## src/rtl/collision_detector.sv

```systemverilog
// Pong collision/score controller: watches ball moves, pulses paddle/wall bounces,
// detects goals, keeps score and sequences serve / play / game-over.
module collision_detector #(
  parameter int unsigned FIELD_H   = 64,
  parameter int unsigned COORD_W   = 6,
  parameter int unsigned PADDLE_H  = 8,
  parameter int unsigned LPAD_X    = 2,
  parameter int unsigned RPAD_X    = 61,
  parameter int unsigned WIN_SCORE = 7,
  parameter int unsigned HOLDOFF   = 3
) (
  input  logic               clk,
  input  logic               reset,
  input  logic               pos_valid,
  input  logic [COORD_W-1:0] bx,
  input  logic [COORD_W-1:0] by,
  input  logic [COORD_W-1:0] lpad_y,
  input  logic [COORD_W-1:0] rpad_y,
  input  logic               serve_ack,
  output logic               paddle_collision,
  output logic               wall_collision,
  output logic               goal_left,
  output logic               goal_right,
  output logic [3:0]         score_l,
  output logic [3:0]         score_r,
  output logic               serve_req,
  output logic               game_over
);

  localparam int unsigned HW = (HOLDOFF < 1) ? 1 : $clog2(HOLDOFF + 1);
  localparam int unsigned EW = COORD_W + 1;

  typedef enum logic [1:0] {IDLE, SERVE, PLAY, OVER} state_t;

  state_t        state_q, state_d;
  logic [HW-1:0] phold_q, phold_d, whold_q, whold_d;
  logic          paddle_q, paddle_d, wall_q, wall_d;
  logic          gl_q, gl_d, gr_q, gr_d;
  logic [3:0]    score_l_q, score_l_d, score_r_q, score_r_d;

  logic l_ov, r_ov, l_hit, r_hit, w_hit, l_goal, r_goal;

  // Paddle bottom row is computed one bit wider so a low paddle clips instead of wrapping.
  always_comb begin
    l_ov   = (by >= lpad_y) &&
             ({1'b0, by} <= ({1'b0, lpad_y} + EW'(PADDLE_H - 1)));
    r_ov   = (by >= rpad_y) &&
             ({1'b0, by} <= ({1'b0, rpad_y} + EW'(PADDLE_H - 1)));
    l_hit  = (bx <= COORD_W'(LPAD_X)) && l_ov && (phold_q == '0);
    r_hit  = (bx >= COORD_W'(RPAD_X)) && r_ov && (phold_q == '0);
    w_hit  = ((by == '0) || (by == COORD_W'(FIELD_H - 1))) && (whold_q == '0);
    l_goal = (bx == '0) && !l_ov;
    r_goal = (bx == '1) && !r_ov;
  end

  always_comb begin
    state_d   = state_q;
    phold_d   = phold_q;
    whold_d   = whold_q;
    paddle_d  = 1'b0;
    wall_d    = 1'b0;
    gl_d      = 1'b0;
    gr_d      = 1'b0;
    score_l_d = score_l_q;
    score_r_d = score_r_q;
    case (state_q)
      IDLE:  state_d = SERVE;
      SERVE: begin
        if (serve_ack) begin
          state_d = PLAY;
          phold_d = '0;
          whold_d = '0;
        end
      end
      PLAY: begin
        if (pos_valid) begin
          if (phold_q != '0) phold_d = phold_q - HW'(1);
          if (whold_q != '0) whold_d = whold_q - HW'(1);
          if (l_goal) begin
            gl_d = 1'b1;
            if (score_r_q < 4'(WIN_SCORE)) score_r_d = score_r_q + 4'd1;
            state_d = (score_r_d == 4'(WIN_SCORE)) ? OVER : SERVE;
          end else if (r_goal) begin
            gr_d = 1'b1;
            if (score_l_q < 4'(WIN_SCORE)) score_l_d = score_l_q + 4'd1;
            state_d = (score_l_d == 4'(WIN_SCORE)) ? OVER : SERVE;
          end else begin
            if (l_hit || r_hit) begin
              paddle_d = 1'b1;
              phold_d  = HW'(HOLDOFF);
            end
            if (w_hit) begin
              wall_d  = 1'b1;
              whold_d = HW'(HOLDOFF);
            end
          end
        end
      end
      OVER:    state_d = OVER;
      default: state_d = IDLE;
    endcase
  end

  always_ff @(posedge clk or posedge reset) begin
    if (reset) begin
      state_q   <= IDLE;
      phold_q   <= '0;
      whold_q   <= '0;
      paddle_q  <= 1'b0;
      wall_q    <= 1'b0;
      gl_q      <= 1'b0;
      gr_q      <= 1'b0;
      score_l_q <= '0;
      score_r_q <= '0;
    end else begin
      state_q   <= state_d;
      phold_q   <= phold_d;
      whold_q   <= whold_d;
      paddle_q  <= paddle_d;
      wall_q    <= wall_d;
      gl_q      <= gl_d;
      gr_q      <= gr_d;
      score_l_q <= score_l_d;
      score_r_q <= score_r_d;
    end
  end

  assign paddle_collision = paddle_q;
  assign wall_collision   = wall_q;
  assign goal_left        = gl_q;
  assign goal_right       = gr_q;
  assign score_l          = score_l_q;
  assign score_r          = score_r_q;
  assign serve_req        = (state_q == SERVE);
  assign game_over        = (state_q == OVER);

endmodule

```

## config.mk

```make
export PLATFORM = ihp-sg13g2
export DESIGN_NAME = collision_detector
export DESIGN_NICKNAME = d
export VERILOG_FILES = /design/src/rtl/collision_detector.sv
export SDC_FILE = /design/constraint.sdc
export NUM_CORES = 1
export LEC_CHECK = 0
export BUFFER_PORTS_ARGS = -buffer_cell sg13g2_buf_2
export CORE_MARGIN = 20
export CORE_UTILIZATION = 51
export DETAILED_ROUTE_END_ITERATION = 7
export GPL_TIMING_DRIVEN = 0
export PLACE_DENSITY = 0.89
export SYNTH_ARGS = -nofsm -noshare
export SYNTH_HDL_FRONTEND = slang
export SYNTH_SLANG_ARGS = --single-unit
```

## constraint.sdc

```tcl
create_clock -name clk -period 1.6 [get_ports clk]
set_clock_uncertainty 0.2 [all_clocks]
set_input_delay 0.08 -clock clk [delete_from_list [all_inputs] [get_ports clk]]
set_output_delay 0.08 -clock clk [all_outputs]
set_load 0.005 [all_outputs]
```

# == After elaboration in Yosys (flattened, before gate mapping) ==
# Index checks and enable logic that the tools add are counted.
# Widths: inputs -> output; s select.
# word_totals
input_bits,28
rom_bits,0
word_cells,105
memories,0
latch_bits,0
regBits,18
ramBits,0
out_inout_bits,14
# op_classes
addsub,6
magnitude_cmp,8
div_mod_pow,0
n_mul,0
n_mux,46
reduce_logical,25
shift,0
n_eq_ne,10
n_bitwise,1
# op_table
operator,n
$mux 4,9
$mux 2,17
$mux 1,17
$add 6x3->7 const B,2
$le 6x7->1,2
$eq 6x6->1 const B,2
$ge 6x6->1,2
$logic_not 6->1,2
$logic_and 1x1->1,9
$reduce_and 3->1,3
$add 4x1->4 const B,2
$eq 4x3->1 const B,2
$lt 4x3->1 const B,2
$pmux 2 s2,2
$pmux 2 s4,1
$ge 6x6->1 const B,1
$le 6x2->1 const B,1
$logic_not 2->1,3
$reduce_bool 2->1,3
$eq 2x2->1 const B,2
$ne 2x2->1 const B,2
$reduce_and 4->1,1
$sub 2x1->2 const B,2
$ne 3x3->1 const B,1
other kinds (4),6

# == Depth between registers and ports, before layout ==
# Gate-level depths: netlist (run 1).
# depth
word_depth,15
mapped_depth,8
mapped_depth_nobuf,7

# == Worst setup path before layout (run 1) ==
# Ideal clock, no wire load.
# synth_path
path_kind,input-to-reg
startpoint,in by[4]
endpoint,reg whold_q[0]
path_stages,8
n_path_buf,1
setup_ns,0.138
path_slack_ns,0.252
arrival_time_ns,1.009
cell_sequence,buf_8 > nand2b_1 > mux2_1 > o21ai_1 > nor4_2 > a21oi_2 > or3_1 > a221oi_1
# synth_between
elab_chain_cells,8
elab_cells_between_ends,19
cone_classes,order compare: 4; eq/ne: 1; mux: 5; reduce/logical: 9
# synth_lines
element,line_no,source
"start, declared",16,"input logic [COORD_W-1:0] by,"
"$le 6x7->1, or another cell as far along",48,"({1'b0, by} <= ({1'b0, rpad_y} + EW'(PADDLE_H - 1)));"
$logic_and 1x1->1 or $logic_or 1x1->1 (tied branches),"47, 51",
$logic_not 1->1 or $logic_and 1x1->1 (tied branches),"53, 51",
$logic_and 1x1->1 or $mux 2 (tied branches),"53, 92",
$mux 2,83,end else if (r_goal) begin
$mux 2 (*),79,if (l_goal) begin
$mux 2 (*),76,if (pos_valid) begin
$pmux 2 s2 (*),66,case (state_q)
"end signal, assigned",118,whold_q <= whold_d;
"end, declared",36,"logic [HW-1:0] phold_q, phold_d, whold_q, whold_d;"
# Mark *: on every way between the ends. The rest lies on a longest branch, timed or not. The select of a mux whose other input is x is not followed.
# A chain may end at the register's enable or synchronous reset.

# == Worst setup path in the final report (run 1) ==
# layout_path
startpoint,reg state_q[1]
endpoint,"reg score_l_q[1], in the netlist score_l[1]"
# layout_between
elab_chain_cells,2
# layout_lines
element,line_no,source
"start, declared",35,"state_t state_q, state_d;"
"start signal, assigned",116,state_q <= state_d;
$eq 2x2->1,66,
$reduce_and 4->1 (no line),--,
"end signal, assigned",123,score_l_q <= score_l_d;
"end, declared",39,"logic [3:0] score_l_q, score_l_d, score_r_q, score_r_d;"
# Every way passes these cells.

==> results.cfg, run 1 <==
[timing]
setup_viol = 0
rsz0062_at_grt = false
hold_violations = 0
period_needed_ns = 1.42
tns_ns = 0
slew-limit-headroom_pct = 90.5
fin_hold_ws_ns = 0.0259
drv_fanout = 0
timing.fmax_mhz = 703
slew_violations = 0
tightest_slew_ns = 0.238
fin_crit_sh_pct = 88.9

[global_route]
track_usage_pct = 6.54
grt_pass1_wl_um = 7680
grt_overflow = 0
antenna_found_initial = 0
first_global_vias = 1188
grt_start_max_net_pins = 9

[clocking]
cts-root-buf = buf_2
cts_resized = 0
insertion_delay_ns = 0.19
cts.clk_slew.worst_paths_ns = 0.05
cts_tree = done
cts_buffers = 5
postCtsSetupBuffers = 0
htree_levels = 2
clock-sinks = 16
cts_buffer_depth = 2

[hold_path]
hold_class = primary input to register

[power]
switching_share_pct = 18.3
power_frac_seq_pct = 67.0
power.internal_uw = 641
irDropWorstVdd_v = 0.00278
switching_power_uw = 143
power_density_mw_per_mm2 = 311
clkPwrFrac_pct = 19.0
p_comb_share_pct = 14.0
power.leakage_nw = 93.5

[finish]
diodes = 0
fin_cells = 196
final_cell_mix = 44 x buf_2, 16 x dfrbpq_1, 13 x nand2_1, 13 x nor2_1
final_nets = 226
fillers = 201
area_growth_pct = 22.8
post-route-util_pct = 66.3
final_common_cell = buf_2
drive_gt1_share_pct = 25.5

[placement]
dp_cells = 188
place_congestion = 0.555
place_hpwl_um = 3980
io_buffers = 38

[setup_path]
worstPathArrival_ns = 1.29
crit_type = register to register
startpoint_type = register
cp_data_required_time_ns = 1.47
critPathCaptureType = register
cp_max_fo = 8
rrSetupSlack_ns = 0.18
critPathSlowestCell = dfrbpq_1
path_cells = inv_1, nor2_1, and2_1, buf_2, buf_1, nand3_1, mux2_1
critPathMaxStageDelay_ns = 0.22

[floorplanning]
start_util_pct = 54.0
die_height_um = 103
die_area_mm2 = 0.0107
taps = 0
core_area_mm2 = 0.00380
die_w_um = 103
rows = 16
pin_count = 42

[routing]
num_vias = 1230
avgViaCountPerCell = 6.28
drc_errors = 0
first_pass_iters = 4
drtIter0Drc = 97
ant_nets = 0
wire_per_inst_um = 24.0
wl_um = 4700

[logic_synthesis]
synth_seq_cells = 16
synth_cells = 146
synth_ff_type = dfrbpq_1
netlist_area_mm2 = 0.00205
yosys_warnings = 1
avgSynthCellArea_um2 = 14.1
ys_types = 32
ys_seq_area_share_pct = 38.2

[run]
maxCapViolCount = 0

[status]
status = finished clean
[cells by family after synthesis]
logic type	after synthesis	share of synthesized area [%]
AOI/OAI and AO/OA	30	15.4
xor gates and xnor gates	4	2.83
DFF	16	38.2
muxes	4	3.53
buffers and inverters	15	5.21
other	1	0.353
and+or+nand+nor	76	34.5
[flip-flops by register name (all words and copies together), names as in the netlist]
signal            flops
score_l               3
goal_right            1
whold_q               2
state_q               2
phold_q               2
score_r               3
paddle_collision      1
goal_left             1
wall_collision        1
[critical path: cells and delay by family, from the launching register on]
family                 cells  cell delay [ns]
buffers and inverters      3             0.30
multiplexers               1             0.16
flip-flops                 1             0.22
AND/OR/NAND/NOR            3             0.42
[Yosys cell counts, types with 2 or more instances]
master / number / area (um2)
a21oi_1: 9 / 81.6
a21oi_2: 2 / 29.0
a221oi_1: 4 / 58.1
a22oi_1: 4 / 43.4
and2_1: 8 / 72.6
and4_1: 2 / 29.0
buf_1: 2 / 14.5
dfrbpq_1: 16 / 784
inv_1: 11 / 59.9
mux2_1: 4 / 72.6
nand2_1: 13 / 94.3
nand2b_1: 11 / 99.8
nand3_1: 4 / 36.3
nand4_1: 3 / 32.7
nor2_1: 13 / 94.3
nor2b_1: 8 / 72.6
nor4_1: 3 / 32.7
o21ai_1: 10 / 90.7
or2_1: 2 / 18.1
or3_1: 3 / 38.1
xnor2_1: 3 / 43.5
[path summary, 6_finish.rpt]
kind,end,startpoint,cells after the start
setup reg to reg,score_l[1]$_DFFE_PP0P_,state_q[1]$_DFFE_PP0P_,7
hold / removal,goal_right$_DFF_PP0_,bx[1],4
max in group asynchronous,score_l[0]$_DFFE_PP0P_,reset,5
hold reg to reg,score_r[0]$_DFFE_PP0P_,score_r[0]$_DFFE_PP0P_,2
setup / recovery,score_l[1]$_DFFE_PP0P_,state_q[1]$_DFFE_PP0P_,7
min in group asynchronous,score_r[1]$_DFFE_PP0P_,reset,3
[cell type report]
class	instances	area, um2	area share, %
plain buffers	4	47.2	1.87
multi-input cells	114	1160	45.8
inverters	11	59.9	2.37
repair buffers	44	415	16.5
clock buffers	5	45.4	1.80
flip-flops and latches	16	784	31.1
tie cells	2	14.5	0.576
[metrics by stage]
stage | setup WS (ns) | cell area (um2) | power [mW]
6_report | 0.177 | 2520 | 0.784
3_5_place_dp | 0.00529 | 2430 | 0.637
3_3_place_gp | 0.102 | 2410 | 0.627
2_1_floorplan | 0.252 | 2060 | 0.592
5_1_grt | 0.0647 | 2520 | 0.809
4_1_cts | 0.180 | 2520 | 0.783
[per-layer routing]
layer   GRT usage [%]  vias to the layer above  routed length (um)
Metal5              0                        -                   0
Metal1              -                      618                   -
Metal2           19.2                      542                2560
Metal4          0.183                        0                 408
Metal3           8.34                       70                1730
[power by group through the flow]
stage	Clock [mW]	Sequential, mW	Combinational (mW)
2_1_floorplan	0	0.533	0.0589
3_3_place_gp	0	0.533	0.0943
3_5_place_dp	0	0.533	0.104
4_1_cts	0.149	0.526	0.109
5_1_grt	0.162	0.525	0.122
6_report	0.149	0.525	0.110
[timing repair]
item,4_1_cts,5_1_grt
endpoints found under the hold margin,4,0
hold buffers,3,0
endpoints found under the setup margin,0,0
Power figures use the tool's default switching activity.
==> run 2: changes to the inputs <==
- CORE_UTILIZATION: 51 -> 50
- PLACE_DENSITY: 0.89 -> 0.88
==> run 2 against run 1 <==
Utilization grew 1.1 points. Routed wire length down 3.3%. Combinational power barely moved. Critical path type is now primary input to register. Critical endpoint is now state_q[0]$_DFFE_PP0P_. Largest cell class unchanged. Highest routed layer unchanged.
==> results.cfg, run 2 (synthesis gave the netlist of run 1 again) <==
[timing]
slew-limit-headroom_pct = 90.8
slew_violations = 0
tns_ns = 0
hold_violations = 0
tightest_slew_ns = 0.232
timing.fmax_mhz = 662
drv_fanout = 0
fin_crit_sh_pct = 94.3
period_needed_ns = 1.51
postLayoutSetupSlackWorst_ns = 0.0904
setup_viol = 0

[hold_path]
hold_class = primary input to register

[floorplanning]
core_area_mm2 = 0.00386
start_util_pct = 53.2
taps = 0
pin_count = 42
die_w_um = 104
die_area_mm2 = 0.0108
die_height_um = 104
rows = 16

[power]
power_density_mw_per_mm2 = 302
power.leakage_nw = 96.4
irDropWorstVdd_v = 0.000991

[placement]
place_hpwl_um = 3560
io_buffers = 38
dp_cells = 188
place_congestion = 0.541
dp_slack_ns = 0.0664

[global_route]
track_usage_pct = 5.83
first_global_vias = 1134
antenna_found_initial = 0
grt_pass1_wl_um = 6790
grt_overflow = 0
grt_start_max_net_pins = 9

[setup_path]
cp_max_fo = 6
startpoint_type = primary input
worstPathArrival_ns = 1.38
critPathCaptureType = register
cp_data_required_time_ns = 1.47
crit_type = primary input to register

[clocking]
htree_levels = 2
cts.clk_slew.worst_paths_ns = 0.04
insertion_delay_ns = 0.19
cts_buffer_depth = 2
clock-sinks = 16
cts-root-buf = buf_2
cts_buffers = 5
cts_tree = done

[status]
status = finished clean

[finish]
fin_cells = 203
final_cell_mix = 44 x buf_2, 16 x dfrbpq_1, 13 x nand2_1, 13 x nor2_1
final_common_cell = buf_2
area_growth_pct = 26.8
final_nets = 233
drive_gt1_share_pct = 26.1
post-route-util_pct = 67.4
fillers = 185
diodes = 0

[routing]
num_vias = 1145
ant_nets = 0
wl_um = 4540
drc_errors = 0
avgViaCountPerCell = 5.64
wire_per_inst_um = 22.4
first_pass_iters = 4
drtIter0Drc = 44

[run]
maxCapViolCount = 0
## run 2: cell count changes in the layout (fill, tap and decap cells not counted), sizes merged
cell	before	now
buf	50	56
dlygate4sd3	3	4
## run 2: metrics by stage
stage,hold WS (ns),area [um2],power [mW]
2_1_floorplan,-0.00508,2060,0.592
3_3_place_gp,0.0818,2410,0.627
3_5_place_dp,0.0928,2430,0.634
4_1_cts,0.000822,2540,0.780
5_1_grt,0.0461,2600,0.813
6_report,0.0557,2600,0.785
## run 2: layout make-up
type,count,area (um2),area share (%)
tie,2,14.5,0.557
inverter,11,59.9,2.30
clock buffer,5,45.4,1.74
buffer,4,47.2,1.81
timing repair buffer,51,475,18.3
multi-input combinational,114,1180,45.2
sequential,16,784,30.1
## run 2: what timing repair did
item                                   CTS  global route
gates resized for setup                  0             3
setup endpoints to repair                0             1
setup buffers                            0             6
endpoints found under the hold margin    4             0
hold buffers                             4             0
## run 2: final timing paths
check / slack (ns) / depth (start not counted) / end / start
max: 0.09 / 9 / state_q[0]$_DFFE_PP0P_ / by[0]
min: 0.06 / 5 / wall_collision$_DFF_PP0_ / by[4]
max reg2reg: 0.17 / 7 / score_r[1]$_DFFE_PP0P_ / state_q[1]$_DFFE_PP0P_
min reg2reg: 0.11 / 2 / whold_q[1]$_DFFE_PP0P_ / whold_q[1]$_DFFE_PP0P_
max in group asynchronous: 0.33 / 5 / goal_left$_DFF_PP0_ / reset
min in group asynchronous: 0.32 / 3 / whold_q[1]$_DFFE_PP0P_ / reset
## run 2: routing by layer
layer | vias to the layer above | GRT usage [%] | routed length (um)
Metal1 | 627 | - | -
Metal2 | 496 | 16.1 | 2600
Metal3 | 22 | 8.27 | 1830
Metal4 | 0 | 0 | 112
Metal5 | - | 0 | 0
## run 2: worst max-delay path, stage by stage
cell and delay (ns):
buf_2 0.08, nand2b_1 0.10, a221oi_1 0.21, nor4_2 0.08, nor4_2 0.13, a21oi_2 0.13
o21ai_1 0.11, a21oi_1 0.07, dlygate4sd3_1 0.39
## run 2: power by group
group          total [mW]  internal (mW)  switching, mW
Sequential          0.526          0.525       0.000495
Combinational       0.112         0.0565         0.0551
Clock               0.148         0.0617         0.0863
Total               0.785          0.643          0.142
==> run 3: changes to the inputs <==
- ABC_AREA: not set -> 1
- PLACE_DENSITY: 0.88 -> 0.87
==> run 3 against run 2 <==
Via count up 1.2%. Maximum frequency fell by 2.7%. Combinational power fell by 4%. Largest power group unchanged. Highest routed layer unchanged. Final cell count up 8.9%. Power down 1.3%.
==> results.cfg, run 3 <==
[finish]
fillers = 223
final_common_cell = buf_2
final_cell_mix = 44 x buf_2, 35 x nand2_1, 16 x dfrbpq_1
multi_input_area_mm2 = 0.00120
drive_gt1_share_pct = 36.2
seqCellArea_um2 = 784
area_growth_pct = 22.5
diodes = 0
post-route-util_pct = 67.0
final_nets = 251

[logic_synthesis]
ys_seq_area_share_pct = 36.3
synth_top_area_share_pct = 36.3
synth_cells = 170
synth_area_leaders = dfrbpq_1 36%, nand2_1 12%, nand3_1 5.5%
netlist_area_mm2 = 0.00216
synth_most_common_cell = nand2_1
ys_types = 28
avgSynthCellArea_um2 = 12.7
yosys_warnings = 1
synth_ff_type = dfrbpq_1
synth_common_cells = 35 x nand2_1, 16 x dfrbpq_1, 14 x inv_1, 14 x nor2_1, 13 x nand3_1
synth_seq_cells = 16
yosysTopAreaCell = dfrbpq_1

[clocking]
cts_buffers = 5
clock-sinks = 16
cts_buffer_depth = 2
insertion_delay_ns = 0.18
cts-root-buf = buf_2
cts_resized = 0
cts.clk_slew.worst_paths_ns = 0.05
cts_tree = done
htree_levels = 2

[timing]
fin_crit_sh_pct = 97.0
slew-limit-headroom_pct = 90.9
tns_ns = 0
setup_viol = 0
tightest_slew_ns = 0.227
period_needed_ns = 1.55
hold_violations = 0
drv_fanout = 0
timing.fmax_mhz = 645
rsz0062_at_grt = false
slew_violations = 0

[setup_path]
startpoint_type = primary input
critPathMaxStageDelay_ns = 0.37
cp_max_fo = 3
path_cells = dlygate4sd3_1, buf_2, nor2_1, nor2b_2, nand2_2, nand2_1, nand2_1, a22oi_1, dlygate4sd3_1
worstPathArrival_ns = 1.42
crit_type = primary input to register
cp_data_required_time_ns = 1.47
critPathCaptureType = register
critPathSlowestCell = dlygate4sd3_1

[floorplanning]
die_height_um = 106
core_area_mm2 = 0.00395
taps = 0
die_area_mm2 = 0.0112
start_util_pct = 54.6
pin_count = 42
rows = 16
die_w_um = 106

[power]
switching_power_uw = 141
irDropWorstVdd_v = 0.00252
p_comb_share_pct = 13.7
power.leakage_nw = 93.2
power_frac_seq_pct = 67.6
power_density_mw_per_mm2 = 293
power.internal_uw = 635
clkPwrFrac_pct = 18.7
switching_share_pct = 18.1

[run]
maxCapViolCount = 0

[placement]
place_congestion = 0.539
place_hpwl_um = 3610
io_buffers = 39

[routing]
avgViaCountPerCell = 5.24
drtIter0Drc = 31
ant_nets = 0
first_pass_iters = 4
drc_errors = 0
wl_um = 4410
num_vias = 1159
wire_per_inst_um = 19.9

[global_route]
antenna_found_initial = 0
grt_overflow = 0
grt_start_max_net_pins = 9
first_global_vias = 1205
grt_pass1_wl_um = 7230
track_usage_pct = 6.03

[hold_path]
hold_class = primary input to register

[status]
status = finished clean
[run 3: path summary, 6_finish.rpt]
path | start | end | slack, ns | depth (start not counted)
max | bx[1] | state_q[0]$_DFFE_PP0P_ | 0.05 | 9
min in group asynchronous | reset | paddle_collision$_DFF_PP0_ | 0.16 | 3
min reg2reg | phold_q[1]$_DFFE_PP0P_ | paddle_collision$_DFF_PP0_ | 0.11 | 1
max reg2reg | state_q[1]$_DFFE_PP0P_ | phold_q[1]$_DFFE_PP0P_ | 0.32 | 7
max in group asynchronous | reset | wall_collision$_DFF_PP0_ | 1.01 | 3
min | bx[0] | goal_right$_DFF_PP0_ | 0.005 | 4
[run 3: cell families (layout without fill, tap and decap cells)]
| logic type | Yosys count | count (layout) | synth area share, % |
|---|---|---|---|
| AOI/OAI and AO/OA | 24 | 24 | 11.1 |
| xor gates and xnor gates | 1 | 1 | 0.673 |
| buffers and inverters | 25 | 75 | 7.91 |
| DFF | 16 | 16 | 36.3 |
| other | 1 | 2 | 0.336 |
| and+or+nand+nor | 103 | 103 | 43.7 |
[run 3: power by group through the flow]
stage	clock network (mW)	registers (mW)	logic (mW)
2_1_floorplan	0	0.531	0.0585
3_3_place_gp	0	0.531	0.0979
3_5_place_dp	0	0.531	0.101
4_1_cts	0.145	0.524	0.106
5_1_grt	0.162	0.523	0.118
6_report	0.145	0.524	0.107
[run 3: cell type report]
| class | instances | share of cell area [%] |
|---|---|---|
| timing repair buffer | 45 | 16.4 |
| inverter | 23 | 5.90 |
| sequential | 16 | 29.6 |
| tie | 2 | 0.549 |
| multi-input combinational | 128 | 45.2 |
| clock buffer | 5 | 1.72 |
| buffer | 2 | 0.549 |
[run 3: timing repair]
item	4_1_cts	5_1_grt
setup buffers	0	0
endpoints found under the hold margin	4	0
endpoints found under the setup margin	0	0
hold buffers	4	0
[run 3: worst max-delay path, delay by kind of cell]
kind / cells / cell delay, ns
AOI/OAI and AO/OA: 1 / 0.07
buffers and inverters: 3 / 0.82
and+or+nand+nor: 5 / 0.44
[run 3: routing by layer]
| layer | global-route usage (%) | routed length, um | vias to the layer above |
|---|---|---|---|
| Metal1 | - | - | 660 |
| Metal2 | 17.7 | 2630 | 462 |
| Metal3 | 7.60 | 1550 | 37 |
| Metal4 | 0.268 | 220 | 0 |
| Metal5 | 0 | 0 | - |
[run 3: through the flow]
stage / std cells / hold slack [ns] / setup WS (ns) / total power, mW / instance area, um2
after CTS: 221 / 0.000815 / 0.0565 / 0.775 / 2640
after detailed placement: 212 / 0.0464 / 0.318 / 0.632 / 2530
after global routing: 221 / 0.00635 / 0.0107 / 0.803 / 2640
after floorplan: 171 / -0.0403 / 0.478 / 0.590 / 2160
after global placement: 210 / 0.0413 / 0.356 / 0.629 / 2520
final: 221 / 0.00489 / 0.0486 / 0.775 / 2640
